`config.mk`:
```
export PLATFORM = ihp-sg13g2
export DESIGN_NAME = nec_prefetch_queue
export DESIGN_NICKNAME = d
export VERILOG_FILES = /design/src/rtl/nec_prefetch_queue.sv
export SDC_FILE = /design/constraint.sdc
export NUM_CORES = 1
export LEC_CHECK = 0
export ABC_AREA = 1
export ABC_CLOCK_PERIOD_IN_PS = 2009
export BUFFER_PORTS_ARGS = -buffer_cell sg13g2_buf_2
export CORE_ASPECT_RATIO = 0.75
export CORE_UTILIZATION = 45
export CTS_BUF_LIST = sg13g2_buf_4
export DETAILED_ROUTE_END_ITERATION = 7
export PLACE_DENSITY = 0.73
export SYNTH_ARGS = -nofsm -noshare
export SYNTH_HDL_FRONTEND = slang
export SYNTH_SLANG_ARGS = --single-unit
export TNS_END_PERCENT = 10
```
`constraint.sdc`:
```
create_clock -name clk -period 2.01 [get_ports clk]
set_input_delay 0.1005 -clock clk [delete_from_list [all_inputs] [get_ports clk]]
set_output_delay 0.1005 -clock clk [all_outputs]
set_load 0.005 [all_outputs]
```
`src/rtl/nec_prefetch_queue.sv`:
```
// Instruction prefetch queue for the NEC V-series core: fetches words ahead of the pre-decoder.
// Define NEC_PREFETCH_BYPASS_EN to forward ack data straight into an empty window.
module nec_prefetch_queue #(
  parameter int QUEUE_BYTES = 8
) (
  input  logic        clk,
  input  logic        reset_n,
  input  logic        flush,
  input  logic [15:0] flush_ip,
  output logic        fetch_req,
  output logic [15:0] fetch_addr,
  input  logic        fetch_ack,
  input  logic [15:0] fetch_data,
  output logic [47:0] window,
  output logic [3:0]  valid_bytes,
  output logic [15:0] ip,
  input  logic        consume,
  input  logic [3:0]  consume_size
);
  localparam int PW = $clog2(QUEUE_BYTES);
  localparam int CW = PW + 1;

  typedef enum logic [1:0] {IDLE, REQ, DISCARD} state_t;
  state_t state, state_next;

  logic [7:0]    mem [QUEUE_BYTES];
  logic [PW-1:0] rd, wr;
  logic [CW-1:0] count, count_next, free_now, free_next;
  logic [15:0]   fetch_ip, fetch_ip_next, ip_next;
  logic          started;
  logic          accept;
  logic          load_addr;
  logic [1:0]    pushed;
  logic [3:0]    consumed;

  // An odd fetch_ip keeps only the odd byte of the returned word.
  assign accept        = (state == REQ) && fetch_ack && !flush;
  assign pushed        = accept ? (fetch_ip[0] ? 2'd1 : 2'd2) : 2'd0;
  assign consumed      = (consume && consume_size != 4'd0 && consume_size <= valid_bytes)
                         ? consume_size : 4'd0;
  assign count_next    = count + CW'(pushed) - CW'(consumed);
  assign free_now      = CW'(QUEUE_BYTES) - count;
  assign free_next     = CW'(QUEUE_BYTES) - count_next;
  assign fetch_ip_next = fetch_ip + {14'd0, pushed};
  assign ip_next       = ip + {12'd0, consumed};
  assign fetch_req     = (state != IDLE);

  always_comb begin
    state_next = state;
    load_addr  = 1'b0;
    case (state)
      IDLE: begin
        if (!flush && started && free_now >= CW'(2)) begin
          state_next = REQ;
          load_addr  = 1'b1;
        end
      end
      REQ: begin
        // A posted request is never withdrawn; a flush must wait out its ack.
        if (flush) begin
          state_next = fetch_ack ? IDLE : DISCARD;
        end else if (fetch_ack) begin
          if (free_next >= CW'(2)) begin
            state_next = REQ;
            load_addr  = 1'b1;
          end else begin
            state_next = IDLE;
          end
        end
      end
      DISCARD: begin
        if (fetch_ack) state_next = IDLE;
      end
      default: state_next = IDLE;
    endcase
  end

  always_ff @(posedge clk or negedge reset_n) begin
    if (!reset_n) begin
      state      <= IDLE;
      started    <= 1'b0;
      rd         <= '0;
      wr         <= '0;
      count      <= '0;
      fetch_ip   <= '0;
      ip         <= '0;
      fetch_addr <= '0;
    end else begin
      state   <= state_next;
      started <= 1'b1;
      if (load_addr) fetch_addr <= {fetch_ip_next[15:1], 1'b0};
      if (flush) begin
        rd       <= '0;
        wr       <= '0;
        count    <= '0;
        fetch_ip <= flush_ip;
        ip       <= flush_ip;
      end else begin
        rd       <= rd + PW'(consumed);
        wr       <= wr + PW'(pushed);
        count    <= count_next;
        fetch_ip <= fetch_ip_next;
        ip       <= ip_next;
      end
    end
  end

  always_ff @(posedge clk) begin
    if (accept) begin
      if (fetch_ip[0]) begin
        mem[wr] <= fetch_data[15:8];
      end else begin
        mem[wr]          <= fetch_data[7:0];
        mem[wr + PW'(1)] <= fetch_data[15:8];
      end
    end
  end

  always_comb begin
    window = '0;
    for (int i = 0; i < 6; i++) begin
      if (CW'(i) < count) window[8*i +: 8] = mem[rd + PW'(i)];
    end
`ifdef NEC_PREFETCH_BYPASS_EN
    if (count == '0 && accept) begin
      window[7:0] = fetch_ip[0] ? fetch_data[15:8] : fetch_data[7:0];
      if (!fetch_ip[0]) window[15:8] = fetch_data[15:8];
    end
`endif
  end

  always_comb begin
    valid_bytes = (count >= CW'(6)) ? 4'd6 : 4'(count);
`ifdef NEC_PREFETCH_BYPASS_EN
    if (count == '0 && accept) valid_bytes = {2'b00, pushed};
`endif
  end
endmodule

```
`ihp-sg13g2_excerpts/config.mk`:
```
# From ihp-sg13g2/config.mk (excerpt)
# A value set with ?= is a default, which the design's own settings replace.
export DONT_USE_CELLS += \
sg13g2_lgcp_1 \
sg13g2_sighold \
sg13g2_slgcp_1 \
sg13g2_dfrbp_2
export IO_PLACER_V ?= Metal2
export IO_PLACER_H ?= Metal3
export CORE_MARGIN ?= 17.5
export PLACE_DENSITY ?= 0.65
export MIN_ROUTING_LAYER    ?= Metal2
export MAX_ROUTING_LAYER    ?= Metal5
```
`ihp-sg13g2_excerpts/tech.lef`:
```
# From ihp-sg13g2/lef/sg13g2_tech.lef (excerpt)
LAYER Metal1
  TYPE ROUTING ;
  DIRECTION HORIZONTAL ;
  PITCH 0.42 ;
  WIDTH 0.16 ;
END Metal1
LAYER Metal2
  TYPE ROUTING ;
  DIRECTION VERTICAL ;
  PITCH 0.48 ;
  WIDTH 0.20 ;
END Metal2
LAYER Metal3
  TYPE ROUTING ;
  DIRECTION HORIZONTAL ;
  PITCH 0.42 ;
  WIDTH 0.20 ;
END Metal3
LAYER Metal4
  TYPE ROUTING ;
  DIRECTION VERTICAL ;
  PITCH 0.48 ;
  WIDTH 0.20 ;
END Metal4
LAYER Metal5
  TYPE ROUTING ;
  DIRECTION HORIZONTAL ;
  PITCH 0.42 ;
  WIDTH 0.20 ;
END Metal5
# From ihp-sg13g2/lef/sg13g2_stdcell.lef (excerpt)
SITE CoreSite
  CLASS CORE ;
  SIZE 0.48 BY 3.78 ;
END CoreSite
```
`ihp-sg13g2_excerpts/setRC.tcl`:
```
# From ihp-sg13g2/setRC.tcl (excerpt)
# kohm/um and pF/um, for estimates until the routed wires are extracted.
set_layer_rc -layer Metal2 -resistance 2.53519E-03 -capacitance 1.69121E-04
set_layer_rc -layer Metal3 -resistance 1.54329E-03 -capacitance 1.82832E-04
set_layer_rc -layer Metal4 -resistance 6.31424E-04 -capacitance 1.66454E-04
set_layer_rc -layer Metal5 -resistance 6.84051E-04 -capacitance 8.57431E-05
set_wire_rc -signal -resistance 2.07259E-03 -capacitance 1.73072E-04
set_wire_rc -clock -resistance 2.48603E-03 -capacitance 1.44812E-04
```
`ihp-sg13g2_excerpts/cells.lib`:
```
/* Excerpt of the cell library that the flow read, with its values unchanged. It holds, for a
   selection of cell families, the type with the most total area after synthesis of the first run.
   Some cells of the worst setup path after synthesis of the first run are included. Some of that
   path's arcs have their delay table, in full. Where several tables fit an arc's edges, the slowest
   sets its delay; tables that set no delay on this path are left out. The other tables are samples,
   cut to their first index points. Other cells, attributes and tables are omitted. */
/* ihp-sg13g2/lib/sg13g2_stdcell_typ_1p20V_25C.lib */
library (sg13g2_stdcell_typ_1p20V_25C) {
  delay_model : table_lookup;
  capacitive_load_unit (1,pf);
  leakage_power_unit : "1pW";
  time_unit : "1ns";
  voltage_unit : "1V";
  nom_temperature : 25;
  nom_voltage : 1.2;
  operating_conditions (sg13g2_stdcell_typ_1p20V_25C) {
    process : 1;
    temperature : 25;
    voltage : 1.2;
  }
  power_lut_template (POWER_7x7ds1) {
    variable_1 : input_transition_time;
    variable_2 : total_output_net_capacitance;
  }
  lu_table_template (TIMING_DELAY_7x7ds1) {
    variable_1 : input_net_transition;
    variable_2 : total_output_net_capacitance;
  }
  power_lut_template (passive_POWER_7x1ds1) {
    variable_1 : input_transition_time;
  }
  cell (sg13g2_dfrbpq_1) {
    area : 48.9888;
    cell_leakage_power : 510.516;
    pin (Q) {
      direction : "output";
      function : "IQ";
    }
    pin (CLK) {
      direction : "input";
      capacitance : 0.00276968;
      rise_capacitance : 0.00296935;
      fall_capacitance : 0.00253673;
      internal_power () {
        rise_power (passive_POWER_7x1ds1) {
          index_1 ("0.0186, 0.0966, 0.174");
          values ( \
            "0.0110468, 0.0106605, 0.0106869" \
          );
        }
      }
    }
    pin (D) {
      direction : "input";
      capacitance : 0.00141962;
      rise_capacitance : 0.00140953;
      fall_capacitance : 0.00142972;
    }
    pin (RESET_B) {
      direction : "input";
      capacitance : 0.00508666;
      rise_capacitance : 0.00509659;
      fall_capacitance : 0.00507838;
    }
    ff (IQ,IQN) {
      clear : "RESET_B'";
      clocked_on : "CLK";
      next_state : "D";
    }
  }
  cell (sg13g2_inv_1) {
    area : 5.4432;
    cell_leakage_power : 63.0032;
    pin (Y) {
      direction : "output";
      function : "!(A)";
    }
    pin (A) {
      direction : "input";
      capacitance : 0.00286745;
      rise_capacitance : 0.0029192;
      fall_capacitance : 0.00281571;
    }
  }
  cell (sg13g2_nand2_1) {
    area : 7.2576;
    cell_leakage_power : 81.2456;
    pin (Y) {
      direction : "output";
      function : "!(A*B)";
    }
    pin (A) {
      direction : "input";
      capacitance : 0.00288593;
      rise_capacitance : 0.00292764;
      fall_capacitance : 0.00284422;
    }
    pin (B) {
      direction : "input";
      capacitance : 0.00297812;
      rise_capacitance : 0.00309603;
      fall_capacitance : 0.0028602;
    }
  }
  cell (sg13g2_nor2_1) {
    area : 7.2576;
    cell_leakage_power : 82.9235;
    pin (Y) {
      direction : "output";
      function : "!(A+B)";
    }
    pin (A) {
      direction : "input";
      capacitance : 0.00304068;
      rise_capacitance : 0.00301218;
      fall_capacitance : 0.00306918;
    }
    pin (B) {
      direction : "input";
      capacitance : 0.00291906;
      rise_capacitance : 0.00299277;
      fall_capacitance : 0.00284534;
    }
  }
  cell (sg13g2_nor2b_2) {
    area : 12.7008;
    pin (Y) {
      direction : "output";
      function : "!(A+!B_N)";
      timing () {
        related_pin : "A";
        timing_sense : negative_unate;
        timing_type : combinational;
        cell_rise (TIMING_DELAY_7x7ds1) {
          index_1 ("0.0186, 0.0966, 0.174, 0.3294, 0.6408, 1.263, 2.5074");
          index_2 ("0.001, 0.0468, 0.078, 0.1296, 0.216, 0.36, 0.6");
          values ( \
            "0.0307219, 0.166918, 0.257092, 0.405377, 0.653767, 1.06762, 1.75655", \
            "0.0513053, 0.202243, 0.292557, 0.441398, 0.690123, 1.10406, 1.79484", \
            "0.0617032, 0.235822, 0.327424, 0.476224, 0.724669, 1.13937, 1.82792", \
            "0.0761514, 0.293664, 0.394833, 0.548381, 0.797729, 1.21153, 1.90119", \
            "0.0947806, 0.380969, 0.505954, 0.681406, 0.944173, 1.36145, 2.05083", \
            "0.118572, 0.500238, 0.662401, 0.883606, 1.19224, 1.64553, 2.34493", \
            "0.148311, 0.654464, 0.874507, 1.16672, 1.56439, 2.11179, 2.89584" \
          );
        }
      }
    }
    pin (A) {
      direction : "input";
      capacitance : 0.00567165;
      rise_capacitance : 0.00582798;
      fall_capacitance : 0.00551533;
    }
    pin (B_N) {
      direction : "input";
      capacitance : 0.00268047;
      rise_capacitance : 0.00272502;
      fall_capacitance : 0.00263592;
    }
  }
  cell (sg13g2_o21ai_1) {
    area : 9.072;
    cell_leakage_power : 126.64;
    pin (Y) {
      direction : "output";
      function : "!((A1+A2)*B1)";
      internal_power () {
        related_pin : "B1";
        rise_power (POWER_7x7ds1) {
          index_1 ("0.0186, 0.0966, 0.174");
          index_2 ("0.001, 0.0234, 0.039");
          values ( \
            "0.00172614, 0.00224959, 0.00224182", \
            "0.00156982, 0.00200902, 0.00204874", \
            "0.00172095, 0.00186158, 0.00200056" \
          );
        }
      }
    }
    pin (A1) {
      direction : "input";
      capacitance : 0.00337155;
      rise_capacitance : 0.00346418;
      fall_capacitance : 0.00327892;
    }
    pin (A2) {
      direction : "input";
      capacitance : 0.0033406;
      rise_capacitance : 0.00352754;
      fall_capacitance : 0.00315366;
    }
    pin (B1) {
      direction : "input";
      capacitance : 0.00320963;
      rise_capacitance : 0.00329962;
      fall_capacitance : 0.00311964;
    }
  }
  cell (sg13g2_xor2_1) {
    area : 14.5152;
    pin (X) {
      direction : "output";
      function : "(A^B)";
      timing () {
        related_pin : "B";
        timing_sense : positive_unate;
        timing_type : combinational;
        when : "!A";
        cell_fall (TIMING_DELAY_7x7ds1) {
          index_1 ("0.0186, 0.0966, 0.174, 0.3294, 0.6408, 1.263, 2.5074");
          index_2 ("0.001, 0.0234, 0.039, 0.0648, 0.108, 0.18, 0.3");
          values ( \
            "0.0809645, 0.141876, 0.177067, 0.234528, 0.330408, 0.490294, 0.756544", \
            "0.112178, 0.174534, 0.210026, 0.267472, 0.363279, 0.522967, 0.78912", \
            "0.133433, 0.197358, 0.233275, 0.290774, 0.386687, 0.546587, 0.812502", \
            "0.163567, 0.230612, 0.266597, 0.324382, 0.420676, 0.5805, 0.846538", \
            "0.203263, 0.277128, 0.313833, 0.37142, 0.467291, 0.6271, 0.893498", \
            "0.253888, 0.337879, 0.376417, 0.43392, 0.530161, 0.689753, 0.955462", \
            "0.313236, 0.417072, 0.460775, 0.52154, 0.618794, 0.779204, 1.04564" \
          );
        }
      }
    }
    pin (A) {
      direction : "input";
      capacitance : 0.00574527;
      rise_capacitance : 0.00581365;
      fall_capacitance : 0.00567688;
    }
    pin (B) {
      direction : "input";
      capacitance : 0.00513561;
      rise_capacitance : 0.00521677;
      fall_capacitance : 0.00505445;
    }
  }
}
```
# Yosys cells after proc, flatten, opt, wreduce, memory -nomap -nowiden

Memory sizes are Yosys's and may differ from the RTL's.
Index checks and enable logic that the tools add are counted.

$add $sub $neg: 14
$lt $le $gt $ge: 10
Equal/unequal tests: 5
Multiplexer cells: 34
Bitwise operators: 1
Reductions and logical operators: 11

Operators by type and width:

| operator              | count |
|---|---|
| $mux W8               | 7 |
| $mux W16              | 2 |
| $add A16 B2 Y16       | 1 |
| $add A16 B4 Y16       | 1 |
| $mux W2               | 7 |
| $mux W4               | 3 |
| $mux W1               | 11 |
| $ge A4 B2 Y1 const B  | 2 |
| $lt A1 B4 Y1 const A  | 2 |
| $lt A2 B4 Y1 const A  | 2 |
| $lt A3 B4 Y1 const A  | 2 |
| $sub A4 B4 Y4 const A | 2 |
| $add A3 B1 Y3 const B | 2 |
| $add A3 B2 Y3 const B | 2 |
| $add A3 B3 Y3 const B | 2 |
| $logic_and A1 B1 Y1   | 6 |
| $mux W3               | 2 |
| $pmux W2 S3           | 1 |
| $add A4 B2 Y4         | 1 |
| $ge A4 B3 Y1 const B  | 1 |
| $le A4 B4 Y1          | 1 |
| $ne A2 B2 Y1 const B  | 2 |
| $reduce_bool A4 Y1    | 1 |
| $sub A4 B4 Y4         | 1 |
| 11 further kinds      | 11 |

Register bits: 60
Memory bits (writable): 64
Input port bits: 41
Word-level logic and storage cells: 84
Memories kept: 1

Memory list:

| memory | depth | width | read ports | clocked after memory_dff | wr ports | line | text |
|---|---|---|---|---|---|---|---|
| mem    | 8     | 8     | 6          | 0                        | 2        | 26   | `logic [7:0] mem [QUEUE_BYTES];` |

# Depth between registers and ports, before layout

Gate-level depths: netlist of the first run.

Depth in word-level cells: 12
Depth in mapped cells: 24
Depth with buffers taken out: 24

# Worst setup path after synthesis of the first run

OpenSTA, ideal clock, no wires.

Path kind: register to register
From: register state[0]
To: register fetch_addr[15]
Setup time: 0.130 ns
Arrival time: 1.854 ns
Required time: 1.880 ns
Slack: 0.026 ns
Cell stages (with the launch flop): 25
Clock period less this slack: 1.984 ns
Path through: dfrbpq_1 inv_1 nor3_2 inv_1 nor2_2 inv_2 nor2_1 inv_1 nor2_2 inv_1 nor3_2 nand2_1 nor2_2 inv_1 nor2_2 inv_1 nor3_2 nand2_2 nor2b_2 nand2_2 nor2b_1 nand2_1 xor2_1 nand2b_1 o21ai_1

Longest elaborated chain between the ends: 12

Ends and longest elaborated chain:

| element                           | line   | text |
|---|---|---|
| from (decl)                       | 24     | `state_t state, state_next;` |
| from (signal assigned)            | 89     | `state <= state_next;` |
| $eq A2 B1 Y1                      | 37, 51 |  |
| $logic_and A1 B1 Y1 (2 in series) | 37     | `assign accept = (state == REQ) && fetch_ack && !flush;` |
| $mux W2                           | 38     | `assign pushed = accept ? (fetch_ip[0] ? 2'd1 : 2'd2) : 2'd0;` |
| $add A4 B2 Y4                     | 41     | `assign count_next = count + CW'(pushed) - CW'(consumed);` |
| $sub A4 B4 Y4                     | 41     |  |
| $sub A4 B4 Y4                     | 43     | `assign free_next = CW'(QUEUE_BYTES) - count_next;` |
| $ge A4 B2 Y1                      | 63     | `if (free_next >= CW'(2)) begin` |
| $mux W1                           | 63     |  |
| $mux W1                           | 62     | `end else if (fetch_ack) begin` |
| $mux W1                           | 60     | `if (flush) begin` |
| $pmux W1 S2                       | 51     | `case (state)` |
| to (signal assigned)              | 91     | `if (load_addr) fetch_addr <= {fetch_ip_next[15:1], 1'b0};` |
| to (decl)                         | 11     | `output logic [15:0] fetch_addr,` |

Parallel ways exist; a longest one is shown, timed or not.
A chain may end at the register's enable or synchronous reset.

# Final worst setup path of the first run

From: register count[3]
To: register fetch_addr[7]

Longest elaborated chain between the ends: 12

Ends and longest elaborated chain:

| element                | line | text |
|---|---|---|
| from (decl)            | 28   | `logic [CW-1:0] count, count_next, free_now, free_next;` |
| from (signal assigned) | 101  | `count <= count_next;` |
| $ge A4 B3 Y1           | 133  | `valid_bytes = (count >= CW'(6)) ? 4'd6 : 4'(count);` |
| $mux W4                | 133  |  |
| $le A4 B4 Y1           | 39   | `assign consumed = (consume && consume_size != 4'd0 && consume_size <= valid_bytes)` |
| $logic_and A1 B1 Y1    | 39   |  |
| $mux W4                | 40   | `? consume_size : 4'd0;` |
| $sub A4 B4 Y4          | 41   |  |
| $sub A4 B4 Y4          | 43   |  |
| $ge A4 B2 Y1           | 63   |  |
| $mux W1                | 63   |  |
| $mux W1                | 62   |  |
| $mux W1                | 60   |  |
| $pmux W1 S2 *          | 51   |  |

Mark *: on every way between the ends. The rest lies on a longest branch, timed or not.

# The excerpt's cells in the synthesized netlist of the first run

Cells by type:

| library cell     | count | area (sq um) |
|---|---|---|
| dfrbpq_1         | 124   | 6074.6 |
| o21ai_1          | 192   | 1741.8 |
| nand2_1          | 227   | 1647.5 |
| inv_1            | 151   | 821.9 |
| nor2_1           | 111   | 805.6 |
| xor2_1           | 6     | 87.1 |
| nor2b_2          | 3     | 38.1 |
| other types (27) | 365   | 3643.5 |
| all cells        | 1179  | 14860.1 |

# Cell delays on the worst setup path before layout of the first run

OpenSTA, ideal clock, no wires.

Path kind: register to register
Launch clock arrival: 0.0000 ns

Arcs:

| library cell | pins     | transitions  | input transition (ns) | fanout | output load (pF) | cell delay (ns) | arrival at the output (ns) |
|---|---|---|---|---|---|---|---|
| dfrbpq_1     | CLK to Q | rise to rise | 0.0000                | 4      | 0.0116           | 0.1782          | 0.1782 |
| inv_1        | A to Y   | rise to fall | 0.0579                | 2      | 0.0081           | 0.0507          | 0.2289 |
| nor3_2       | C to Y   | fall to rise | 0.0383                | 2      | 0.0064           | 0.0770          | 0.3059 |
| inv_1        | A to Y   | rise to fall | 0.0803                | 1      | 0.0055           | 0.0500          | 0.3559 |
| nor2_2       | B to Y   | fall to rise | 0.0348                | 3      | 0.0140           | 0.0765          | 0.4324 |
| inv_2        | A to Y   | rise to fall | 0.0771                | 4      | 0.0111           | 0.0467          | 0.4792 |
| nor2_1       | B to Y   | fall to rise | 0.0330                | 2      | 0.0080           | 0.0819          | 0.5611 |
| inv_1        | A to Y   | rise to fall | 0.0860                | 1      | 0.0055           | 0.0518          | 0.6130 |
| nor2_2       | B to Y   | fall to rise | 0.0358                | 2      | 0.0080           | 0.0579          | 0.6709 |
| inv_1        | A to Y   | rise to fall | 0.0537                | 2      | 0.0082           | 0.0495          | 0.7204 |
| nor3_2       | C to Y   | fall to rise | 0.0378                | 3      | 0.0112           | 0.0983          | 0.8187 |
| nand2_1      | A to Y   | rise to fall | 0.1075                | 2      | 0.0105           | 0.1040          | 0.9227 |
| nor2_2       | B to Y   | fall to rise | 0.0840                | 2      | 0.0080           | 0.0732          | 0.9959 |
| inv_1        | A to Y   | rise to fall | 0.0619                | 1      | 0.0055           | 0.0442          | 1.0401 |
| nor2_2       | B to Y   | fall to rise | 0.0313                | 2      | 0.0080           | 0.0565          | 1.0966 |
| inv_1        | A to Y   | rise to fall | 0.0530                | 2      | 0.0082           | 0.0492          | 1.1458 |
| nor3_2       | C to Y   | fall to rise | 0.0377                | 3      | 0.0139           | 0.1108          | 1.2566 |
| nand2_2      | A to Y   | rise to fall | 0.1241                | 2      | 0.0106           | 0.0800          | 1.3366 |
| nor2b_2      | A to Y   | fall to rise | 0.0609                | 2      | 0.0109           | 0.0730          | 1.4097 |
| nand2_2      | A to Y   | rise to fall | 0.0693                | 2      | 0.0079           | 0.0586          | 1.4682 |
| nor2b_1      | A to Y   | fall to rise | 0.0448                | 2      | 0.0081           | 0.0867          | 1.5549 |
| nand2_1      | A to Y   | rise to fall | 0.0891                | 1      | 0.0050           | 0.0708          | 1.6258 |
| xor2_1       | B to X   | fall to fall | 0.0533                | 2      | 0.0054           | 0.1068          | 1.7326 |
| nand2b_1     | A_N to Y | fall to fall | 0.0574                | 1      | 0.0031           | 0.0878          | 1.8204 |
| o21ai_1      | B1 to Y  | fall to rise | 0.0373                | 1      | 0.0014           | 0.0334          | 1.8538 |

Arrival time: 1.8538 ns
Required time: 1.8799 ns
Slack: 0.0261 ns

==> results of run 1 <==
[worst max-delay path by stage]
stage | to | slack (ns) | cells past startpoint
floorplan | fetch_addr[15] | 0.03 | 24
global placement | fetch_addr[15] | 0.008 | 23
detailed placement | fetch_addr[7] | -0.20 | 22
CTS | ip[15] | -0.09 | 21
global route | fetch_addr[7] | -0.27 | 24
finish | fetch_addr[7] | -0.11 | 23
[per-layer routing]
metal   vias up  GRT usage (%)
Metal1     4624              -
Metal2     4035           24.0
Metal3      260           19.0
Metal4       14         0.0190
Metal5        -              0
[kinds of logic (layout without fill, tap and decap cells)]
kind of cell / Yosys count / count (layout)
DFF: 124 / 124
xor gates and xnor gates: 30 / 30
other: 2 / 67
buffers and inverters: 224 / 526
muxes: 1 / 1
AOI/OAI and AO/OA: 334 / 334
and+or+nand+nor: 464 / 464
[worst max-delay path, cell delays in order (launching register included)]
cell and delay, ns:
dfrbpq_2 0.21, nor2_2 0.08, nand2_2 0.06, nand2_2 0.04, nand2_2 0.05, nand2_2 0.05
nand3_1 0.11, buf_1 0.11, nand2_2 0.04, nand2_2 0.05, xnor2_1 0.12, xnor2_1 0.13
a21oi_2 0.10, xnor2_1 0.11, buf_2 0.11, nand3_1 0.07, nand2b_1 0.09, nand3_1 0.06
nand2_2 0.07, buf_8 0.10, buf_16 0.08, buf_16 0.07, nand2_2 0.03, o21ai_1 0.05
[sequential cells by signal, indices dropped and copies added, names as in the netlist]
signal      count
started         1
wr              3
fetch_addr     15
state           2
mem            64
count           4
rd              3
ip             16
fetch_ip       16
[metrics by stage]
| step | total power, mW | utilization (%) | hold slack, ns | std cells | worst slack (ns) |
|---|---|---|---|---|---|
| after floorplan | 6.03 | - | 0.198 | 1244 | 0.0261 |
| after global placement | 7.21 | 52.1 | 0.284 | 1430 | 0.00821 |
| after detailed placement | 7.30 | 52.1 | 0.287 | 1431 | -0.202 |
| after CTS | 9.01 | 56.4 | 0.0226 | 1531 | -0.0874 |
| after global routing | 9.86 | 57.6 | 0.0281 | 1546 | -0.269 |
| final | 9.37 | 57.6 | 0.0454 | 1546 | -0.107 |
[area by class of cell]
type	count	area, um^2
tie cells	67	486
inverters	156	875
clock inverters	4	21.8
flip-flops and latches	124	6080
fillers	1840	13800
multi-input cells	829	7510
clock buffers	49	711
repair buffers	317	3000
[power breakdown]
part | switching [mW] | total (mW) | internal (mW)
combinational | 1.91 | 3.38 | 1.47
sequential | 0.274 | 4.39 | 4.12
clock | 0.703 | 1.60 | 0.893
[what timing repair did]
action,4_1_cts,5_1_grt
setup endpoints to repair,29,82
endpoints found under the hold margin,58,1
gates resized for setup,19,59
setup buffers,20,15
hold buffers,27,1
pin swaps,8,22
[Yosys cell counts (all sizes together)]
| cell type | n | area share (%) |
|---|---|---|
| xnor2 | 24 | 2.3 |
| tielo | 1 | 0.049 |
| nor2b | 10 | 0.68 |
| nand4 | 3 | 0.22 |
| and2 | 4 | 0.24 |
| nor3 | 31 | 2.1 |
| inv | 156 | 5.8 |
| tiehi | 1 | 0.049 |
| nor2 | 119 | 6.0 |
| a22oi | 44 | 3.2 |
| o21ai | 192 | 12 |
| or3 | 1 | 0.085 |
| nand2b | 27 | 1.7 |
| nor4 | 4 | 0.29 |
| a21o | 3 | 0.26 |
| a221oi | 18 | 1.8 |
| buf | 68 | 3.5 |
| xor2 | 6 | 0.59 |
| nand2 | 237 | 12 |
| nand3 | 28 | 1.7 |
| dfrbpq | 124 | 41 |
| a21oi | 77 | 4.8 |
| mux2 | 1 | 0.12 |
==> flow_summary.toml, run 1 <==
[clock_network]
path_clk_slew_ns = 0.04
cts_max_level = 5
cts_root_buf = "buf_4"
clock_sinks = 124
clk_latency_ns = 0.39
clockBufferDepth = 3
tritoncts = "done"
numCtsBuffers = 49

[routing]
dr_wl_metal3_um = 19300
remaining_drc_errors = 0
highest_layer = "Metal5"
drtIter0Drc = 583
totalWireLength_um = 38900
wl_metal2_um = 18200
route.metal4.wl_um = 1330
antenna_left = 0
via_count = 8933
first_pass_iters = 5
viasPerCell = 5.78
wl_per_cell_um = 25.2

[critical_path]
cp_max_fo = 8
required_ns = 2.27
critPathLaunch = "count[3]"
cp-end-kind = "flip-flop"
crit_path_start_kind = "flip-flop"
regToRegSetupSlack_ns = -0.11
crit_type = "reg2reg"
rr_worst_depth = 23
r2r_start = "count[3]"
cp.arrival_ns = 2.38
worstReg2RegEnd = "fetch_addr[7]"

[sta]
worstMarginPinSlew_ns = 0.449
period_minus_slack_ns = 2.12
drv_fanout = 1
setup_viol = 22
finalHoldViolCount = 0
report.final.slew_viol_count = 0
grt_setup_unrepaired = "true"
setup_slack_ns = -0.107
skew_ns = 0.0103
max_freq_ghz = 0.472
setup-tns-final_ns = -1.08
relSlewSlack_pct = 82.1
fin_crit_sh_pct = 105

[global_route]
grt_overflow = 0
antenna_found_initial = 0
grt_start_max_net_pins = 17
grt_pass1_wl_um = 58100
grt_pass1_vias = 8677
grt.total_usage_pct = 10.6

[synth]
synthXorXnorAreaFrac_pct = 2.93
netlist_area_um2 = 14900
syn_area_per_cell_um2 = 12.6
yosys.area_share.simple_pct = 24.9
seq_area_frac_synth_pct = 40.9
synthCells = 1179
synth.distinct_cells = 34
synth_comb_area_leader = "simple AND/OR/NAND/NOR gates"
synth_seq_cells = 124
synthMuxAreaShare_pct = 0.122
synth_compound_area_share_pct = 21.8
ys_warn_count = 1

[pwr]
p_per_area_nw_per_um2 = 502
p_leak_nw = 955
peakVddDrop_mv = 17.8

[outcome]
failed_checks = "fanout limit, setup timing"
run_status = "finished with violations"

[final_layout]
layout-drive-gt1-share_pct = 18.0
mostFrequentLayoutCells = "213 x nand2_1, 192 x o21ai_1, 150 x inv_1"
areaGrowthSynthToFinish_pct = 25.7
final_common_cell = "nand2_1"
finalInstanceArea_um2 = 18700
antenna_cells = 0
fin_nets = 1585

[placed_design]
gp_congestion = 0.521
placed_area_um2 = 16900
portBuffers = 123
hpwlAfterDp_um = 30800

[floorplanning]
die_y_um = 192
io_pins = 126
dieArea_um2 = 47100
num_rows = 41
tap_cells = 0
start_util_pct = 45.8
coreArea_um2 = 32400
die_x_um = 245

[hold_path]
whs_endpoint = "mem[1][3]"
hold_depth = 3
min_path_type = "in2reg"
min-delay-start = "fetch_data[3]"

[run]
maxCapViolations = 0
No activity file was read; power rests on OpenSTA's default activity.
==> inputs of run 2 (changes only) <==
--- a/config.mk
+++ b/config.mk
@@ -6,13 +6,12 @@
 export NUM_CORES = 1
 export LEC_CHECK = 0
 export ABC_AREA = 1
-export ABC_CLOCK_PERIOD_IN_PS = 2009
 export BUFFER_PORTS_ARGS = -buffer_cell sg13g2_buf_2
 export CORE_ASPECT_RATIO = 0.75
 export CORE_UTILIZATION = 45
 export CTS_BUF_LIST = sg13g2_buf_4
 export DETAILED_ROUTE_END_ITERATION = 7
-export PLACE_DENSITY = 0.73
+export PLACE_DENSITY = 0.71
 export SYNTH_ARGS = -nofsm -noshare
 export SYNTH_HDL_FRONTEND = slang
 export SYNTH_SLANG_ARGS = --single-unit
==> constraint.sdc (replaced) <==
create_clock -name clk -period 2.7 [get_ports clk]
set_input_delay 0.135 -clock clk [delete_from_list [all_inputs] [get_ports clk]]
set_output_delay 0.135 -clock clk [all_outputs]
set_load 0.005 [all_outputs]
==> flow_summary.toml, run 2 (synthesis gave the netlist of run 1 again) <==
[outcome]
run_status = "finished with violations"
failed_checks = "fanout limit"

[routing]
totalWireLength_um = 36500
remaining_drc_errors = 0
wl_per_cell_um = 24.9
first_pass_iters = 5
viasPerCell = 5.84
drtIter0Drc = 499
antenna_left = 0
via_count = 8566

[clock_network]
cts_max_level = 5
path_clk_slew_ns = 0.04
numCtsBuffers = 49
tritoncts = "done"
cts_root_buf = "buf_4"
clk_latency_ns = 0.38
clock_sinks = 124
clockBufferDepth = 3

[critical_path]
required_ns = 2.96
slowest_delay_ns = 0.26
crit_path_start_kind = "flip-flop"
path_cells = "nor2_2 > nor2_2 > a21oi_2 > nand2_2 > nand3_1 > nor2b_2 > a21oi_2 > nand2_2 > nand4_1 > nor3_2 > nand4_1 > buf_2 > nor3_2 > nand2_2 > nor2_2 > nand3_1 > nand3_1 > nand2_1"
cp.arrival_ns = 2.72
cp_max_fo = 7
critPathSlowestCell = "dfrbpq_1"
cp-end-kind = "flip-flop"
cp_top_family = "simple AND/OR/NAND/NOR gates"
crit_buf_inv = 1
crit_type = "reg2reg"

[final_layout]
top_register = "mem"
antenna_cells = 0
top_regs = "mem: 64 flops, fetch_ip: 16 flops, ip: 16 flops"
layout-drive-gt1-share_pct = 14.2
areaGrowthSynthToFinish_pct = 19.1
mostFrequentLayoutCells = "226 x nand2_1, 192 x o21ai_1, 155 x inv_1"
final_common_cell = "nand2_1"
largest_register_ffs = 64
fin_nets = 1507

[sta]
grt_setup_unrepaired = "false"
relSlewSlack_pct = 79.8
skew_ns = 0.0137
setup_viol = 0
finalHoldViolCount = 0
fin_crit_sh_pct = 91.2
fin_hold_ws_ns = 0.0172
worstMarginPinSlew_ns = 0.507
setup-tns-final_ns = 0
max_freq_ghz = 0.406
drv_fanout = 1
period_minus_slack_ns = 2.46
setup_slack_ns = 0.238
report.final.slew_viol_count = 0

[pwr]
p_per_area_nw_per_um2 = 372
p_leak_nw = 995
peakVddDrop_mv = 12.6

[placed_design]
hpwlAfterDp_um = 29600
gp_congestion = 0.527
portBuffers = 123
place_ws_ns = 0.251

[floorplanning]
die_y_um = 192
tap_cells = 0
num_rows = 41
io_pins = 126
dieArea_um2 = 47100
coreArea_um2 = 32400
die_x_um = 245
start_util_pct = 45.8

[hold_path]
min_path_type = "in2reg"

[global_route]
grt_start_max_net_pins = 17
grt_pass1_vias = 8529
antenna_found_initial = 0
grt.total_usage_pct = 10.2
grt_overflow = 0
grt_pass1_wl_um = 55800

[run]
maxCapViolations = 0
-- run 2: changes by cell type in the layout (fill, tap and decap cells not counted), moves of 4 or more --
cell,previous run,this run
dlygate4sd3_1,28,21
buf_8,6,0
a21oi_2,7,3
buf_2,148,124
inv_1,150,155
nand2_2,24,11
nor2_2,16,8
a21oi_1,70,74
buf_1,133,94
nand2_1,213,226
nor2_1,103,111
inv_2,8,3
-- run 2: layer usage --
layer   vias to the layer above  GRT usage, %  share of wire, %  wire length [um]
Metal3                      250          18.4                50             18400
Metal4                        2        0.0761               3.4              1260
Metal1                     4472             -                 -                 -
Metal5                        -             0             0.014                 5
Metal2                     3842          22.6                46             16900
-- run 2: layout make-up --
type                            count  area (um^2)
Multi-Input combinational cell    829         7390
Inverter                          156          865
Tie cell                           67          486
Fill cell                        1931        14700
Timing Repair Buffer              239         2150
Clock inverter                      4         21.8
Clock buffer                       49          711
Sequential cell                   124         6070
-- run 2: per-stage QoR --
step | power [mW] | std cells | cell area [um^2] | utilization (%)
6_report | 6.58 | 1468 | 17700 | 54.6
5_1_grt | 6.95 | 1468 | 17700 | 54.6
4_1_cts | 6.55 | 1465 | 17700 | 54.5
3_5_place_dp | 5.38 | 1392 | 16600 | 51.2
3_3_place_gp | 5.33 | 1392 | 16600 | 51.2
2_1_floorplan | 4.49 | 1244 | 15300 | -
-- run 2: repair_timing --
action                     CTS  global route
gates resized for setup      0             1
hold endpoints to repair    36             1
hold buffers                20             1
setup buffers                0             2
setup endpoints to repair    0             5
-- run 2: report_power, final --
group          switching, mW  internal [mW]
Clock                  0.507          0.665
Combinational           1.29          0.836
Sequential             0.208           3.06
Total                   2.01           4.57
-- run 2: path summary, 6_finish.rpt --
kind                           startpoint             to  slack [ns]  depth (start not counted)
setup / recovery                 count[2]         ip[15]        0.24                         18
hold / removal             fetch_data[12]      mem[6][4]        0.02                          3
setup reg to reg                 count[2]         ip[15]        0.24                         18
hold reg to reg             fetch_addr[2]  fetch_addr[2]        0.30                          2
max in group asynchronous         reset_n  fetch_addr[6]        1.71                          5
min in group asynchronous         reset_n  fetch_addr[2]        0.33                          2
-- run 2: worst register-to-register path, stage by stage, from the launching register on --
cell	delay, ns
dfrbpq_1	0.26
nor2_2	0.13
nor2_2	0.07
a21oi_2	0.04
nand2_2	0.05
nand3_1	0.22
nor2b_2	0.14
a21oi_2	0.11
nand2_2	0.06
nand4_1	0.25
nor3_2	0.22
nand4_1	0.17
buf_2	0.12
nor3_2	0.15
nand2_2	0.10
nor2_2	0.08
nand3_1	0.08
nand3_1	0.05
nand2_1	0.05
